<file path="src/rtl/hex_display_scroller.sv">
// -----------------------------------------------------------------------------
// hex_display_scroller
//
// Drives a bank of seven-segment digits from one captured data word. The word,
// the zero flag and the display mode are captured into shadow registers on
// load, so the display stays stable between loads. The segment outputs are
// registered and recomputed every cycle from the shadow state and the current
// scroll offset. There is no combinational path from any input to any output.
//
// Modes (shadow modo):
//   00  hex, static        digit d shows nibble d, optional leading-zero blank
//   01  hex, scrolling     digit d shows nibble pos+d, pos steps on each tick
//   10  raw                one data bit per segment, zero flag after the data
//   11  blank              all digits off
//
// Ports:
//   clk      rising-edge system clock
//   reset    synchronous, active-high; overrides load
//   load     capture entrada/zero/modo into the shadow registers this edge
//   entrada  word to display (DATA_W bits)
//   zero     ALU zero flag, shown in raw mode
//   modo     display mode, see above
//   saida    segments, digit d = saida[7d+6:7d], bit s = segment s
//            (0 top, 1 upper-right, 2 lower-right, 3 bottom,
//             4 lower-left, 5 upper-left, 6 middle)
//   pos_o    current scroll offset in nibbles (debug)
// -----------------------------------------------------------------------------
module hex_display_scroller #(
   parameter  int DATA_W     = 32,
   parameter  int N_DIGITS   = 8,
   parameter  int SCROLL_DIV = 25_000_000,
   parameter  int LZ_BLANK   = 1,
   parameter  int ACTIVE_LOW = 1,
   localparam int NIB        = (DATA_W + 3) / 4,
   localparam int POS_W      = $clog2(NIB + 1)
) (
   input  logic                    clk,
   input  logic                    reset,
   input  logic                    load,
   input  logic [DATA_W-1:0]       entrada,
   input  logic                    zero,
   input  logic [1:0]              modo,
   output logic [7*N_DIGITS-1:0]   saida,
   output logic [POS_W-1:0]        pos_o
);

   typedef enum logic [1:0] {
      MODE_HEX    = 2'b00,
      MODE_SCROLL = 2'b01,
      MODE_RAW    = 2'b10,
      MODE_BLANK  = 2'b11
   } mode_t;

   localparam int SEG_W     = 7 * N_DIGITS;
   // Nibble vector wide enough for both the word and every digit position.
   localparam int WIN       = (NIB > N_DIGITS) ? NIB : N_DIGITS;
   // Raw source: data bits, then the zero flag, padded to cover every segment.
   localparam int RAW_W     = (DATA_W + 1 > SEG_W) ? DATA_W + 1 : SEG_W;
   localparam bit SCROLL_EN = (NIB > N_DIGITS);
   localparam int MAX_POS   = SCROLL_EN ? NIB - N_DIGITS : 0;
   localparam int DIV_W     = (SCROLL_DIV > 1) ? $clog2(SCROLL_DIV) : 1;
   localparam logic [SEG_W-1:0] SEG_OFF = (ACTIVE_LOW != 0) ? {SEG_W{1'b1}} : '0;

   // Active-high hex font.
   function automatic logic [6:0] hex_font(input logic [3:0] n);
      logic [6:0] f;
      case (n)
         4'h0:    f = 7'h3F;
         4'h1:    f = 7'h06;
         4'h2:    f = 7'h5B;
         4'h3:    f = 7'h4F;
         4'h4:    f = 7'h66;
         4'h5:    f = 7'h6D;
         4'h6:    f = 7'h7D;
         4'h7:    f = 7'h07;
         4'h8:    f = 7'h7F;
         4'h9:    f = 7'h6F;
         4'hA:    f = 7'h77;
         4'hB:    f = 7'h7C;
         4'hC:    f = 7'h39;
         4'hD:    f = 7'h5E;
         4'hE:    f = 7'h79;
         default: f = 7'h71;
      endcase
      return f;
   endfunction

   // Raw mode walks the segments of a digit in the order 5,0,1,2,3,4,6.
   function automatic int raw_slot_seg(input int slot);
      int s;
      case (slot)
         0:       s = 5;
         1:       s = 0;
         2:       s = 1;
         3:       s = 2;
         4:       s = 3;
         5:       s = 4;
         default: s = 6;
      endcase
      return s;
   endfunction

   // Shadow state
   logic [DATA_W-1:0] data_q;
   logic              zero_q;
   mode_t             modo_q;
   logic [POS_W-1:0]  pos_q;
   logic [DIV_W-1:0]  div_q;
   logic              tick;

   assign tick  = (div_q == DIV_W'(SCROLL_DIV - 1));
   assign pos_o = pos_q;

   // Next segment image
   logic [4*WIN-1:0] nib_vec;
   logic [4*WIN-1:0] win_vec;
   logic [RAW_W-1:0] raw_vec;
   int               top_nz;
   logic [SEG_W-1:0] lit;
   logic [SEG_W-1:0] seg_next;

   // NOTE: every signal written here gets a default first, so no path leaves
   // it unassigned and no latch is inferred.
   always_comb begin
      nib_vec               = '0;
      nib_vec[DATA_W-1:0]   = data_q;
      win_vec               = nib_vec >> {pos_q, 2'b00};
      raw_vec               = '0;
      raw_vec[DATA_W:0]     = {zero_q, data_q};
      lit                   = '0;

      // Index of the most-significant nonzero nibble (0 when the word is 0).
      top_nz = 0;
      for (int i = 0; i < NIB; i++) begin
         if (nib_vec[4*i +: 4] != 4'h0) top_nz = i;
      end

      case (modo_q)
         MODE_HEX: begin
            for (int d = 0; d < N_DIGITS; d++) begin
               if (d < NIB && (LZ_BLANK == 0 || d == 0 || d <= top_nz))
                  lit[7*d +: 7] = hex_font(nib_vec[4*d +: 4]);
            end
         end
         MODE_SCROLL: begin
            // A word that already fits shows statically, without blanking.
            for (int d = 0; d < N_DIGITS; d++) begin
               if (SCROLL_EN)
                  lit[7*d +: 7] = hex_font(win_vec[4*d +: 4]);
               else if (d < NIB)
                  lit[7*d +: 7] = hex_font(nib_vec[4*d +: 4]);
            end
         end
         MODE_RAW: begin
            // Slots past the zero flag read padding zeros; bits beyond the
            // last digit never reach a segment.
            for (int k = 0; k < SEG_W; k++)
               lit[7*(k/7) + raw_slot_seg(k%7)] = raw_vec[k];
         end
         default: ;
      endcase

      seg_next = (ACTIVE_LOW != 0) ? ~lit : lit;
   end

   // NOTE: state is updated with non-blocking assignments so every register
   // samples the values from before this edge, independent of statement order.
   always_ff @(posedge clk) begin
      if (reset) begin
         data_q <= '0;
         zero_q <= 1'b0;
         modo_q <= MODE_BLANK;
         pos_q  <= '0;
         div_q  <= '0;
         saida  <= SEG_OFF;
      end else begin
         saida <= seg_next;
         div_q <= tick ? '0 : div_q + DIV_W'(1);

         if (load) begin
            // Load beats a coincident tick: offset and divider both restart.
            data_q <= entrada;
            zero_q <= zero;
            modo_q <= mode_t'(modo);
            pos_q  <= '0;
            div_q  <= '0;
         end else if (SCROLL_EN && modo_q == MODE_SCROLL) begin
            if (tick)
               pos_q <= (pos_q == POS_W'(MAX_POS)) ? '0 : pos_q + POS_W'(1);
         end else begin
            pos_q <= '0;
         end
      end
   end

endmodule
</file>
<file path="config.mk">
export PLATFORM = ihp-sg13g2
export DESIGN_NAME = hex_display_scroller
export DESIGN_NICKNAME = d
export VERILOG_FILES = /design/src/rtl/hex_display_scroller.sv
export SDC_FILE = /design/constraint.sdc
export NUM_CORES = 1
export LEC_CHECK = 0
export ABC_AREA = 1
export BUFFER_PORTS_ARGS = -buffer_cell sg13g2_buf_2
export CAP_MARGIN = 20
export CORE_AREA = 24 24 203 206
export DETAILED_ROUTE_END_ITERATION = 7
export DIE_AREA = 0 0 227 230
export PLACE_DENSITY = 0.65
export SLEW_MARGIN = 25
export SYNTH_ARGS = -nofsm -noshare
export SYNTH_HDL_FRONTEND = slang
export SYNTH_SLANG_ARGS = --single-unit
</file>
<file path="constraint.sdc">
create_clock -name clk -period 1.1 [get_ports clk]
set_input_delay 0.165 -clock clk [delete_from_list [all_inputs] [get_ports clk]]
set_output_delay 0.165 -clock clk [all_outputs]
set_load 0.02 [all_outputs]
</file>
<file path="ihp-sg13g2_excerpts/config.mk">
# From ihp-sg13g2/config.mk (excerpt)
# A value set with ?= is a default, which the design's own settings replace.
export DONT_USE_CELLS += \
sg13g2_lgcp_1 \
sg13g2_sighold \
sg13g2_slgcp_1 \
sg13g2_dfrbp_2
export CORE_MARGIN ?= 17.5
export PLACE_DENSITY ?= 0.65
export MIN_ROUTING_LAYER    ?= Metal2
export MAX_ROUTING_LAYER    ?= Metal5
</file>
<file path="ihp-sg13g2_excerpts/tech.lef">
# From ihp-sg13g2/lef/sg13g2_tech.lef (excerpt)
LAYER Metal1
  TYPE ROUTING ;
  DIRECTION HORIZONTAL ;
  PITCH 0.42 ;
  WIDTH 0.16 ;
END Metal1
LAYER Metal2
  TYPE ROUTING ;
  DIRECTION VERTICAL ;
  PITCH 0.48 ;
  WIDTH 0.20 ;
END Metal2
LAYER Metal3
  TYPE ROUTING ;
  DIRECTION HORIZONTAL ;
  PITCH 0.42 ;
  WIDTH 0.20 ;
END Metal3
LAYER Metal4
  TYPE ROUTING ;
  DIRECTION VERTICAL ;
  PITCH 0.48 ;
  WIDTH 0.20 ;
END Metal4
LAYER Metal5
  TYPE ROUTING ;
  DIRECTION HORIZONTAL ;
  PITCH 0.42 ;
  WIDTH 0.20 ;
END Metal5
# From ihp-sg13g2/lef/sg13g2_stdcell.lef (excerpt)
SITE CoreSite
  CLASS CORE ;
  SIZE 0.48 BY 3.78 ;
END CoreSite
</file>
<file path="ihp-sg13g2_excerpts/setRC.tcl">
# From ihp-sg13g2/setRC.tcl (excerpt)
# kohm/um and pF/um, for estimates until the routed wires are extracted.
set_layer_rc -layer Metal2 -resistance 2.53519E-03 -capacitance 1.69121E-04
set_layer_rc -layer Metal3 -resistance 1.54329E-03 -capacitance 1.82832E-04
set_layer_rc -layer Metal4 -resistance 6.31424E-04 -capacitance 1.66454E-04
set_layer_rc -layer Metal5 -resistance 6.84051E-04 -capacitance 8.57431E-05
set_wire_rc -signal -resistance 2.07259E-03 -capacitance 1.73072E-04
set_wire_rc -clock -resistance 2.48603E-03 -capacitance 1.44812E-04
</file>
<file path="ihp-sg13g2_excerpts/cells.lib">
/* An excerpt, not the whole library; the values are those that the flow read. It holds, for a
   selection of cell families, the type with the most instances after synthesis (run 1). Some cells
   of the worst setup path after layout (run 1) are included. Delay tables are given for some arcs
   of that path. Everything else is left out. */
/* ihp-sg13g2/lib/sg13g2_stdcell_typ_1p20V_25C.lib */
library (sg13g2_stdcell_typ_1p20V_25C) {
  delay_model : table_lookup;
  capacitive_load_unit (1,pf);
  leakage_power_unit : "1pW";
  time_unit : "1ns";
  voltage_unit : "1V";
  input_threshold_pct_fall : 50;
  input_threshold_pct_rise : 50;
  nom_temperature : 25;
  nom_voltage : 1.2;
  output_threshold_pct_fall : 50;
  output_threshold_pct_rise : 50;
  slew_lower_threshold_pct_fall : 20;
  slew_lower_threshold_pct_rise : 20;
  slew_upper_threshold_pct_fall : 80;
  slew_upper_threshold_pct_rise : 80;
  operating_conditions (sg13g2_stdcell_typ_1p20V_25C) {
    process : 1;
    temperature : 25;
    voltage : 1.2;
  }
  lu_table_template (TIMING_DELAY_7x7ds1) {
    variable_1 : input_net_transition;
    variable_2 : total_output_net_capacitance;
  }
  cell (sg13g2_buf_2) {
    area : 9.072;
    pin (X) {
      direction : "output";
      function : "A";
      timing () {
        related_pin : "A";
        timing_sense : positive_unate;
        timing_type : combinational;
        cell_rise (TIMING_DELAY_7x7ds1) {
          index_1 ("0.0186, 0.0966, 0.174, 0.3294, 0.6408, 1.263, 2.5074");
          index_2 ("0.001, 0.0468, 0.078, 0.1296, 0.216, 0.36, 0.6");
          values ( \
            "0.0560683, 0.126202, 0.169967, 0.241918, 0.362315, 0.562233, 0.895548", \
            "0.0935084, 0.164723, 0.20844, 0.280341, 0.400506, 0.601202, 0.934418", \
            "0.117733, 0.190429, 0.234213, 0.306203, 0.42641, 0.626761, 0.960431", \
            "0.152792, 0.229717, 0.272788, 0.344359, 0.46425, 0.664215, 0.997503", \
            "0.200937, 0.287749, 0.330368, 0.401223, 0.520785, 0.719891, 1.05289", \
            "0.26609, 0.368462, 0.411913, 0.48229, 0.601108, 0.800279, 1.13212", \
            "0.354724, 0.48041, 0.528316, 0.600564, 0.719995, 0.917843, 1.24889" \
          );
        }
      }
    }
    pin (A) {
      direction : "input";
      capacitance : 0.00261926;
    }
  }
  cell (sg13g2_dfrbpq_1) {
    area : 48.9888;
    cell_leakage_power : 510.516;
    pin (Q) {
      direction : "output";
      function : "IQ";
    }
    pin (CLK) {
      direction : "input";
      capacitance : 0.00276968;
    }
    pin (D) {
      direction : "input";
      capacitance : 0.00141962;
    }
    pin (RESET_B) {
      direction : "input";
      capacitance : 0.00508666;
    }
    ff (IQ,IQN) {
      clear : "RESET_B'";
      clocked_on : "CLK";
      next_state : "D";
    }
  }
  cell (sg13g2_nand2_1) {
    area : 7.2576;
    cell_leakage_power : 81.2456;
    pin (Y) {
      direction : "output";
      function : "!(A*B)";
    }
    pin (A) {
      direction : "input";
      capacitance : 0.00288593;
    }
    pin (B) {
      direction : "input";
      capacitance : 0.00297812;
    }
  }
  cell (sg13g2_nand2_2) {
    area : 10.8864;
    pin (Y) {
      direction : "output";
      function : "!(A*B)";
      timing () {
        related_pin : "A";
        timing_sense : negative_unate;
        timing_type : combinational;
        cell_rise (TIMING_DELAY_7x7ds1) {
          index_1 ("0.0186, 0.0966, 0.174, 0.3294, 0.6408, 1.263, 2.5074");
          index_2 ("0.001, 0.0468, 0.078, 0.1296, 0.216, 0.36, 0.6");
          values ( \
            "0.0204448, 0.0866931, 0.130066, 0.201709, 0.321519, 0.521535, 0.854174", \
            "0.0389719, 0.129352, 0.17423, 0.246253, 0.366263, 0.566894, 0.898911", \
            "0.0479238, 0.162963, 0.213153, 0.287989, 0.408361, 0.608127, 0.94122", \
            "0.0586559, 0.215349, 0.278572, 0.365618, 0.493871, 0.696396, 1.0294", \
            "0.0700427, 0.290943, 0.376267, 0.490198, 0.644725, 0.866484, 1.20814", \
            "0.0791267, 0.387389, 0.510154, 0.665455, 0.870482, 1.14542, 1.53377", \
            "0.0791996, 0.503868, 0.678895, 0.90381, 1.19155, 1.56492, 2.05927" \
          );
        }
      }
    }
    pin (A) {
      direction : "input";
      capacitance : 0.00559162;
    }
    pin (B) {
      direction : "input";
      capacitance : 0.00571313;
    }
  }
  cell (sg13g2_nor2_1) {
    area : 7.2576;
    cell_leakage_power : 82.9235;
    pin (Y) {
      direction : "output";
      function : "!(A+B)";
    }
    pin (A) {
      direction : "input";
      capacitance : 0.00304068;
    }
    pin (B) {
      direction : "input";
      capacitance : 0.00291906;
    }
  }
  cell (sg13g2_o21ai_1) {
    area : 9.072;
    cell_leakage_power : 126.64;
    pin (Y) {
      direction : "output";
      function : "!((A1+A2)*B1)";
    }
    pin (A1) {
      direction : "input";
      capacitance : 0.00337155;
    }
    pin (A2) {
      direction : "input";
      capacitance : 0.0033406;
    }
    pin (B1) {
      direction : "input";
      capacitance : 0.00320963;
    }
  }
}
</file>
======== Word level (Yosys, flattened, before mapping) ========
Memories as Yosys holds them, arrays and structs flattened. A register that Yosys moved wholly into a read port is not among the register bits.
Cells that the tools add are included.
operators by class
  add/subtract/negate cells ............... 0
  multiply operators ...................... 0
  divide/modulo/power cells ............... 0
  magnitude comparators ................... 7
  equality and inequality tests ........... 2
  shifts and indexed selects .............. 0
  multiplexer cells ....................... 47
  bitwise operators ....................... 1
  reduce and logical (&&, ||, !) cells .... 8
operators by type and width
  cell                 count
  $pmux 56 s3          1
  $mux 4               32
  $le 3x32->1 const A  2
  $not 56->56          1
  $mux 7               7
  $le 2x32->1 const A  1
  $le 4x32->1 const A  1
  $reduce_bool 4->1    7
  $mux 3               4
  $le 3x3->1 const A   3
  $mux 2               2
  $eq 2x1->1 const B   1
  $eq 2x2->1 const B   1
  $logic_not 2->1      1
  $mux 1               1
storage, ports and cells
  flip-flop bits (word level) ............. 91
  bits in latches ......................... 0
  RAM bits ................................ 0
  ROM bits ................................ 1792
  bits of input ports ..................... 38
  output and inout port bits .............. 60
  memories kept ........................... 16
memories
  memory           depth  bits a word  rd ports  clocked after memory_dff  write ports  line  source
  (no name shown)  16     7            1         1                         0            67    case (n)
  (no name shown)  16     7            1         1                         0            67
  (no name shown)  16     7            1         1                         0            67
  (no name shown)  16     7            1         1                         0            67
  (no name shown)  16     7            1         1                         0            67
  (no name shown)  16     7            1         1                         0            67
  +10 memories     -      -            -         -                         -            -

======== Longest topological paths before layout ========
Gate-level depths: netlist (run 1).
  depth after elaboration ................. 12
  depth in mapped cells ................... 13
  gate-level depth less buffers ........... 12

======== Least setup slack after synthesis (run 1) ========
OpenSTA, ideal clock, no wires.
  kind .................................... input to register
  start ................................... input port load
  end ..................................... register with a tool-made name
  library setup time ...................... 132 ps
  arrival time ............................ 908 ps
  setup slack ............................. 60 ps
  stages on the path ...................... 8
  buffers on the path ..................... 2
  cell sequence ........................... buf_16 buf_8 nor2_1 nand3b_1 nor2_2 inv_2 o21ai_1 a22oi_1
RTL lines
  item             line  source
  start, declared  39    input logic load,

======== Worst setup path in the final report (run 1) ========
  start ................................... register data_q[30]
  end ..................................... register saida[9]
between the ends
  cells in the longest elaborated chain, start to end .. 6
RTL lines
  item                    line  source
  start, declared         104   logic [DATA_W-1:0] data_q;
  start signal, assigned  182   data_q <= entrada;
  $reduce_bool 4->1       135   if (nib_vec[4*i +: 4] != 4'h0) top_nz = i;
  $mux 3                  135
  $le 2x32->1             141   if (d < NIB && (LZ_BLANK == 0 || d == 0 || d <= top_nz))
  $mux 7                  141
  $pmux 56 s3             138   case (modo_q)
  $not 56->56             163   seg_next = (ACTIVE_LOW != 0) ? ~lit : lit;
  end signal, assigned    177   saida <= seg_next;
  end, declared           43    output logic [7*N_DIGITS-1:0] saida,
No other way between the ends.
A chain may end at the register's enable or synchronous reset.

======== Cells and area after synthesis (run 1), for the excerpt's cell types ========
cells by type
  cell                           count  total area (µm²)
  dfrbpq_1                       147    7201.4
  nor2_1                         91     660.4
  nand2_1                        82     595.1
  o21ai_1                        45     408.2
  nand2_2                        13     141.5
  buf_2                          7      63.5
  types not in the excerpt (26)  330    3516.6
  total                          715    12586.8

======== Slew, load and delay along the final worst setup path (run 1) ========
With extracted wires. A load is pins plus wire; the timer also models wire resistance, so a delay can differ from the table's value at that load.
launch
  kind .................................... register to register
  launch clock arrival .................... 0.3609 ns
arcs
  cell      pins      edges         input wire delay (ns)  input transition (ns)  output load (pF)  arc delay (ns)  arrival at the output (ns)
  dfrbpq_2  CLK -> Q  rise -> fall  0.0000                 0.0257                 0.0155            0.1898          0.5507
  nor4_2    B -> Y    fall -> rise  0.0003                 0.0367                 0.0053            0.1381          0.6891
  buf_2     A -> X    rise -> rise  0.0000                 0.1069                 0.0227            0.1303          0.8194
  nand2_2   A -> Y    rise -> fall  0.0006                 0.0581                 0.0122            0.0655          0.8855
  buf_2     A -> X    fall -> fall  0.0001                 0.0527                 0.0108            0.0901          0.9758
  nor2_1    A -> Y    fall -> rise  0.0001                 0.0299                 0.0047            0.0671          1.0430
  nand3_1   C -> Y    rise -> fall  0.0000                 0.0576                 0.0131            0.1448          1.1877
  buf_8     A -> X    fall -> fall  0.0002                 0.1313                 0.0602            0.1322          1.3202
  nand2_2   A -> Y    fall -> rise  0.0006                 0.0401                 0.0091            0.0384          1.3593
  nand2_2   A -> Y    rise -> fall  0.0001                 0.0374                 0.0105            0.0547          1.4140
  nand2_2   A -> Y    fall -> rise  0.0002                 0.0498                 0.0064            0.0369          1.4511
end of the path
  arrival time ............................ 1.4512 ns
  data required time ...................... 1.3516 ns
  setup slack ............................. -0.0996 ns

==> run_results.csv, run 1 <==
group,metric,value,unit
clock_tree,cts_sinks,147,
pwr,totalPowerFinal,15.0,mW
timing,relSlewSlack,90.5,%
timing,slew_viol_final,0,
clock_tree,root_buffer,"buf_8",
critical_path,worstSetupPathType,"flop to flop",
finish,final_common_cell,"buf_1",
floorplan,die_y,230,µm
clock_tree,cts-buffers-inserted,49,
placement,numPortBuffers,93,
clock_tree,clockBufferDepth,3,
timing,period_share,109,%
timing,final-hold-violation-count,0,
placement,dp_slack,-0.139,ns
critical_path,crit_arrival,1.45,ns
global_route,grt_usage,6.59,%
clock_tree,clkTransAtPathRegs,0.03,ns
synthesis,synth_warnings,1,
finish,areaGrowthSynthToFinish,43.4,%
synthesis,netlist_instances,715,
critical_path,end_kind,"flop",
drt,drc,0,
critical_path,slowest_delay,0.19,ns
global_route,grt_start_max_net_pins,17,
floorplan,num_rows,47,
finish,nets,1264,
timing,skew,0.0189,ns
timing,fanout_violations,1,
drt,wl_metal4,314,µm
clock_tree,cts_tree,"done",
timing,finalSetupViolCount,27,
critical_path,start_kind,"flop",
timing,worst_pin_slew,0.237,ns
critical_path,worstReg2RegStart,"data_q[30]",
synthesis,synth_top_area_cell,"dfrbpq_1",
finish,drive_gt1_share,29.3,%
global_route,grt_pass1_wl,39300,µm
floorplan,die_w,227,µm
drt,first_pass_iters,4,
critical_path,reg2reg_depth,10,
floorplan,core_area,0.0317,mm²
synthesis,synth.top_cell.area_share,57.2,%
clock_tree,clk-insertion-delay-late,0.37,ns
placement,placed_cells,1155,
drt,num_vias,5901,
finish,antennaDiodeCount,0,
critical_path,crit_chain,"nor4_2 > buf_2 > nand2_2 > buf_2 > nor2_1 > nand3_1 > buf_8 > nand2_2 > nand2_2 > nand2_2",
floorplan,n_tap_cell,0,
timing,rsz0062_at_grt,"yes",
synthesis,seq_area_frac_synth,57.2,%
pwr,pwr_density_cell,833,mW/mm²
global_route,grt_overflow,0,
timing,hold_ws,0.0415,ns
hold_path,hold_class,"input port to flop",
drt,wl_metal2,14200,µm
hold_path,hp-start,"entrada[4]",
clock_tree,htreeDepth,5,
pwr,vdd_drop_max,23300,µV
timing,fin_tns_setup,-1.21,ns
outcome,violations,"max-fanout violations, negative setup slack",
global_route,antenna_found_initial,0,
drt,drt_iter0_markers,235,
synthesis,synth.area.top_cells,"dfrbpq_1 57%, nor2_1 5.2%, nand2_1 4.7%",
synthesis,post_synth_num_cell_types,32,
placement,gp_congestion,0.514,
global_route,grt_pass1_vias,6155,
floorplan,dieArea,0.0522,mm²
critical_path,crit_top_cell,"nand2_2",
critical_path,worst_ep_required_time,1.35,ns
finish,mostFrequentLayoutCells,"188 x buf_1, 147 x tiehi, 144 x dfrbpq_1",
synthesis,ys_ff_latch,147,
hold_path,holdPathStages,3,
floorplan,initial_core_util,39.7,%
timing,timing.fmax,0.834,GHz
outcome,status,"complete, but fails checks",
drt,viasPerCell,4.77,
pwr,leakage,980,nW
synthesis,synthesis.area,0.0126,mm²
critical_path,startpoint,"data_q[30]",
critical_path,r2r_end,"saida[9]",
drt,metal3WireLength,10800,µm
drt,wl,25300,µm
synthesis,avgSynthCellArea,17.6,µm²
critical_path,cp_slowest_cell,"dfrbpq_2",
flow_run,maxCapViolCount,0,
timing,layout_setup_ws,-0.0996,ns
hold_path,hold_path_end,"data_q[4]",
drt,drtAntennaViolNets,0,
floorplan,io_pins,98,
finish,instances_no_fill,1237,
critical_path,r2r_slack,-0.1,ns
critical_path,crit_fanout,7,
drt,wl_per_cell,20.5,µm
placement,hpwl,20100,µm
timing,period_minus_slack,1.20,ns
## per-stage QoR
| stage | cell area [µm²] | utilization (%) |
|---|---|---|
| floorplan | 13700 | - |
| global placement | 16000 | 50.5 |
| detailed placement | 16000 | 50.5 |
| CTS | 17800 | 56.0 |
| global route | 18000 | 56.9 |
| finish | 18000 | 56.9 |
## cell families (layout without fill, tap and decap cells)
| group | count (synthesis) | count (layout) | share of synthesized area [%] |
|---|---|---|---|
| AOI/OAI and AO/OA | 144 | 144 | 11.9 |
| DFF | 147 | 147 | 57.2 |
| other | 2 | 151 | 0.115 |
| and+or+nand+nor | 321 | 321 | 23.2 |
| buffers and inverters | 101 | 474 | 7.57 |
## synth_stat cells
cell	number
a21o_1	9
a21oi_1	34
a21oi_2	11
a221oi_1	4
a22oi_1	41
and2_1	1
buf_1	9
buf_16	4
buf_2	7
buf_4	3
buf_8	4
dfrbpq_1	147
inv_1	45
inv_16	1
inv_2	22
inv_4	6
nand2_1	82
nand2_2	13
nand2b_1	12
nand3_1	30
nand3b_1	4
nor2_1	91
nor2_2	23
nor2b_1	26
nor2b_2	3
nor3_1	4
nor3_2	29
nor4_2	2
o21ai_1	45
or2_1	1
tiehi	1
tielo	1
## area by class of cell
| cell class | instances | area (µm²) |
|---|---|---|
| clock buffer | 49 | 1500 |
| clock inverter | 13 | 70.8 |
| fill | 1726 | 13700 |
| inverter | 74 | 508 |
| multi-input combinational | 465 | 4620 |
| sequential | 147 | 7210 |
| tie | 151 | 1100 |
| timing repair buffer | 338 | 3040 |
## layer usage
layer / GRT usage [%] / part of all wire (%)
Metal2: 16.6 / 56
Metal3: 10.4 / 43
Metal4: 0.102 / 1.2
Metal5: 0 / 0
## worst max-delay path by stage
| stage | end | cells after the start |
|---|---|---|
| CTS | saida[8] | 9 |
| floorplan | flop | 8 |
| detailed placement | flop | 12 |
| finish | saida[9] | 10 |
| global route | saida[45] | 7 |
| global placement | flop | 8 |
## worst max-delay path, delay by kind of cell (launching register included)
family	cells	cell delay, ns
DFF	1	0.19
and+or+nand+nor	7	0.55
buffers and inverters	3	0.35
## where the power goes
part           switching, mW  internal, mW
Sequential            0.0807          7.39
Combinational          0.804         0.611
Clock                   1.81          4.34
## timing repair
item / 4_1_cts / 5_1_grt
pin swaps: 7 / 22
hold endpoints to repair: 2 / 2
endpoints found under the setup margin: 37 / 55
setup buffers: 3 / 14
hold buffers: 2 / 2
gates resized for setup: 26 / 42
Power figures use the tool's default switching activity.
==> run 2, diff against run 1 <==
--- a/config.mk
+++ b/config.mk
@@ -8,10 +8,10 @@
 export ABC_AREA = 1
 export BUFFER_PORTS_ARGS = -buffer_cell sg13g2_buf_2
 export CAP_MARGIN = 20
-export CORE_AREA = 24 24 203 206
+export CORE_AREA = 24 24 181 184
 export DETAILED_ROUTE_END_ITERATION = 7
-export DIE_AREA = 0 0 227 230
-export PLACE_DENSITY = 0.65
+export DIE_AREA = 0 0 205 208
+export PLACE_DENSITY = 0.8
 export SLEW_MARGIN = 25
 export SYNTH_ARGS = -nofsm -noshare
 export SYNTH_HDL_FRONTEND = slang
==> run 2 against run 1 <==
  * The run still ends with max-fanout violations, negative setup slack unresolved
  * Maximum frequency shrank 0.37%
  * Clock-buffer cell count is the same
  * Combinational power is essentially flat
  * Clock skew shrank 0.0057 ns
  * Critical path depth shrank 1
  * Utilization grew 17 points
  * Total power grew 0.59%
  * Non-clock buffer count shrank 3
  * Sequential power is essentially flat
  * Flip-flop and latch count is the same
  * Cell count shrank 0.24%
  * Critical path type unchanged
  * Largest cell class unchanged
  * Highest routed layer unchanged
==> run_results.csv, run 2 (synthesis results as in run 1) <==
group,metric,value,unit
outcome,status,"complete, but fails checks",
outcome,violations,"max-fanout violations, negative setup slack",
global_route,grt_usage,8.45,%
clock_tree,cts_tree,"done",
clock_tree,cts-buffers-inserted,49,
pwr,pwr_density_cell,841,mW/mm²
critical_path,start_kind,"flop",
critical_path,reg2reg_depth,9,
timing,period_minus_slack,1.20,ns
timing,skew,0.0132,ns
drt,wl_per_cell,21.8,µm
floorplan,core_area,0.0243,mm²
finish,nets,1261,
global_route,grt_pass1_wl,41100,µm
finish,final_common_cell,"buf_1",
timing,period_share,109,%
finish,antennaDiodeCount,0,
finish,areaGrowthSynthToFinish,42.8,%
clock_tree,htreeDepth,5,
critical_path,critPathCapture,"saida[20]",
timing,layout_setup_ws,-0.104,ns
timing,slew_viol_final,0,
timing,hold_ws,0.0294,ns
critical_path,crit_arrival,1.45,ns
global_route,grt_overflow,0,
finish,drive_gt1_share,29.3,%
drt,drtAntennaViolNets,0,
critical_path,end_kind,"flop",
global_route,grt_pass1_vias,6165,
timing,worst_pin_slew,0.256,ns
timing,timing.fmax,0.831,GHz
clock_tree,clkTransAtPathRegs,0.03,ns
drt,wl_metal2,15200,µm
global_route,grt_start_max_net_pins,17,
hold_path,hold_class,"input port to flop",
global_route,antenna_found_initial,0,
clock_tree,root_buffer,"buf_8",
critical_path,r2r_end,"saida[20]",
placement,dp_slack,-0.164,ns
floorplan,num_rows,41,
drt,top_layer,"Metal4",
drt,first_pass_iters,5,
floorplan,n_tap_cell,0,
clock_tree,cts_sinks,147,
drt,drt_iter0_markers,389,
critical_path,worstReg2RegStart,"data_q[20]",
pwr,vdd_drop_max,15900,µV
timing,rsz0062_at_grt,"yes",
floorplan,io_pins,98,
critical_path,worstSetupPathType,"flop to flop",
drt,wl_metal4,874,µm
clock_tree,clockBufferDepth,3,
drt,num_vias,6230,
finish,post-route-util,73.9,%
drt,wl,26900,µm
timing,relSlewSlack,89.8,%
critical_path,worst_ep_required_time,1.35,ns
drt,drc,0,
placement,numPortBuffers,93,
flow_run,maxCapViolCount,0,
critical_path,crit_fanout,7,
timing,finalSetupViolCount,37,
floorplan,die_w,205,µm
timing,fanout_violations,1,
critical_path,startpoint,"data_q[20]",
placement,hpwl,20100,µm
clock_tree,clk-insertion-delay-late,0.38,ns
drt,viasPerCell,5.05,
placement,gp_congestion,0.527,
floorplan,dieArea,0.0426,mm²
pwr,leakage,541,nW
finish,mostFrequentLayoutCells,"188 x buf_1, 147 x tiehi, 144 x dfrbpq_1",
timing,final-hold-violation-count,0,
floorplan,die_y,208,µm
pwr,totalPowerFinal,15.1,mW
floorplan,initial_core_util,51.7,%
drt,metal3WireLength,10800,µm
critical_path,r2r_slack,-0.10,ns
-- run 2: changes by cell type in the layout (fill, tap and decap cells not counted), sizes merged --
cell and delta:
dlygate4sd3 -2, buf -1
-- run 2: power by group --
part	switching [mW]	total [mW]	internal (mW)
combinational	0.835	1.44	0.601
sequential	0.0905	7.48	7.39
clock	1.87	6.21	4.34
total	2.79	15.1	12.3
-- run 2: through the flow --
step / TNS (ns) / cell area, µm² / std cells
2_1_floorplan: 0 / 13700 / 864
3_3_place_gp: -4.00 / 16000 / 1146
3_5_place_dp: -6.38 / 16000 / 1146
4_1_cts: -0.720 / 17700 / 1212
5_1_grt: -4.49 / 18000 / 1234
6_report: -1.29 / 18000 / 1234
-- run 2: what timing repair did --
action                                  in CTS  in global routing
hold buffers                                 2                  0
pin swaps                                   11                 24
resized for setup                           23                 49
hold endpoints to repair                     2                  0
endpoints found under the setup margin      38                 66
setup buffers                                2                 24
-- run 2: worst min path at each step --
| stage | startpoint | to | cells past startpoint |
|---|---|---|---|
| 2_1_floorplan | flop | saida[32] | 1 |
| 3_3_place_gp | flop | saida[32] | 1 |
| 3_5_place_dp | flop | saida[32] | 1 |
| 4_1_cts | entrada[4] | data_q[4] | 3 |
| 5_1_grt | entrada[23] | data_q[23] | 3 |
| 6_report | entrada[8] | data_q[8] | 3 |
-- run 2: per-layer routing --
layer	vias up	GRT usage (%)
Metal1	3363	-
Metal2	2711	22.6
Metal3	156	12.3
Metal4	0	0.168
Metal5	-	0
-- run 2: critical path, stage by stage (launching register included) --
cell	delay [ns]
dfrbpq_2	0.18
nor4_2	0.22
nand2_2	0.13
nor2b_2	0.09
nor3_2	0.06
nand2b_1	0.06
nand2_2	0.11
buf_1	0.10
nor2b_1	0.07
nor2b_1	0.05
-- run 2: area by class of cell --
type,count,area (µm²)
Clock buffer,49,1500
Clock inverter,13,70.8
Fill cell,1035,6340
Inverter,74,513
Multi-Input combinational cell,465,4610
Sequential cell,147,7210
Tie cell,151,1100
Timing Repair Buffer,335,2980
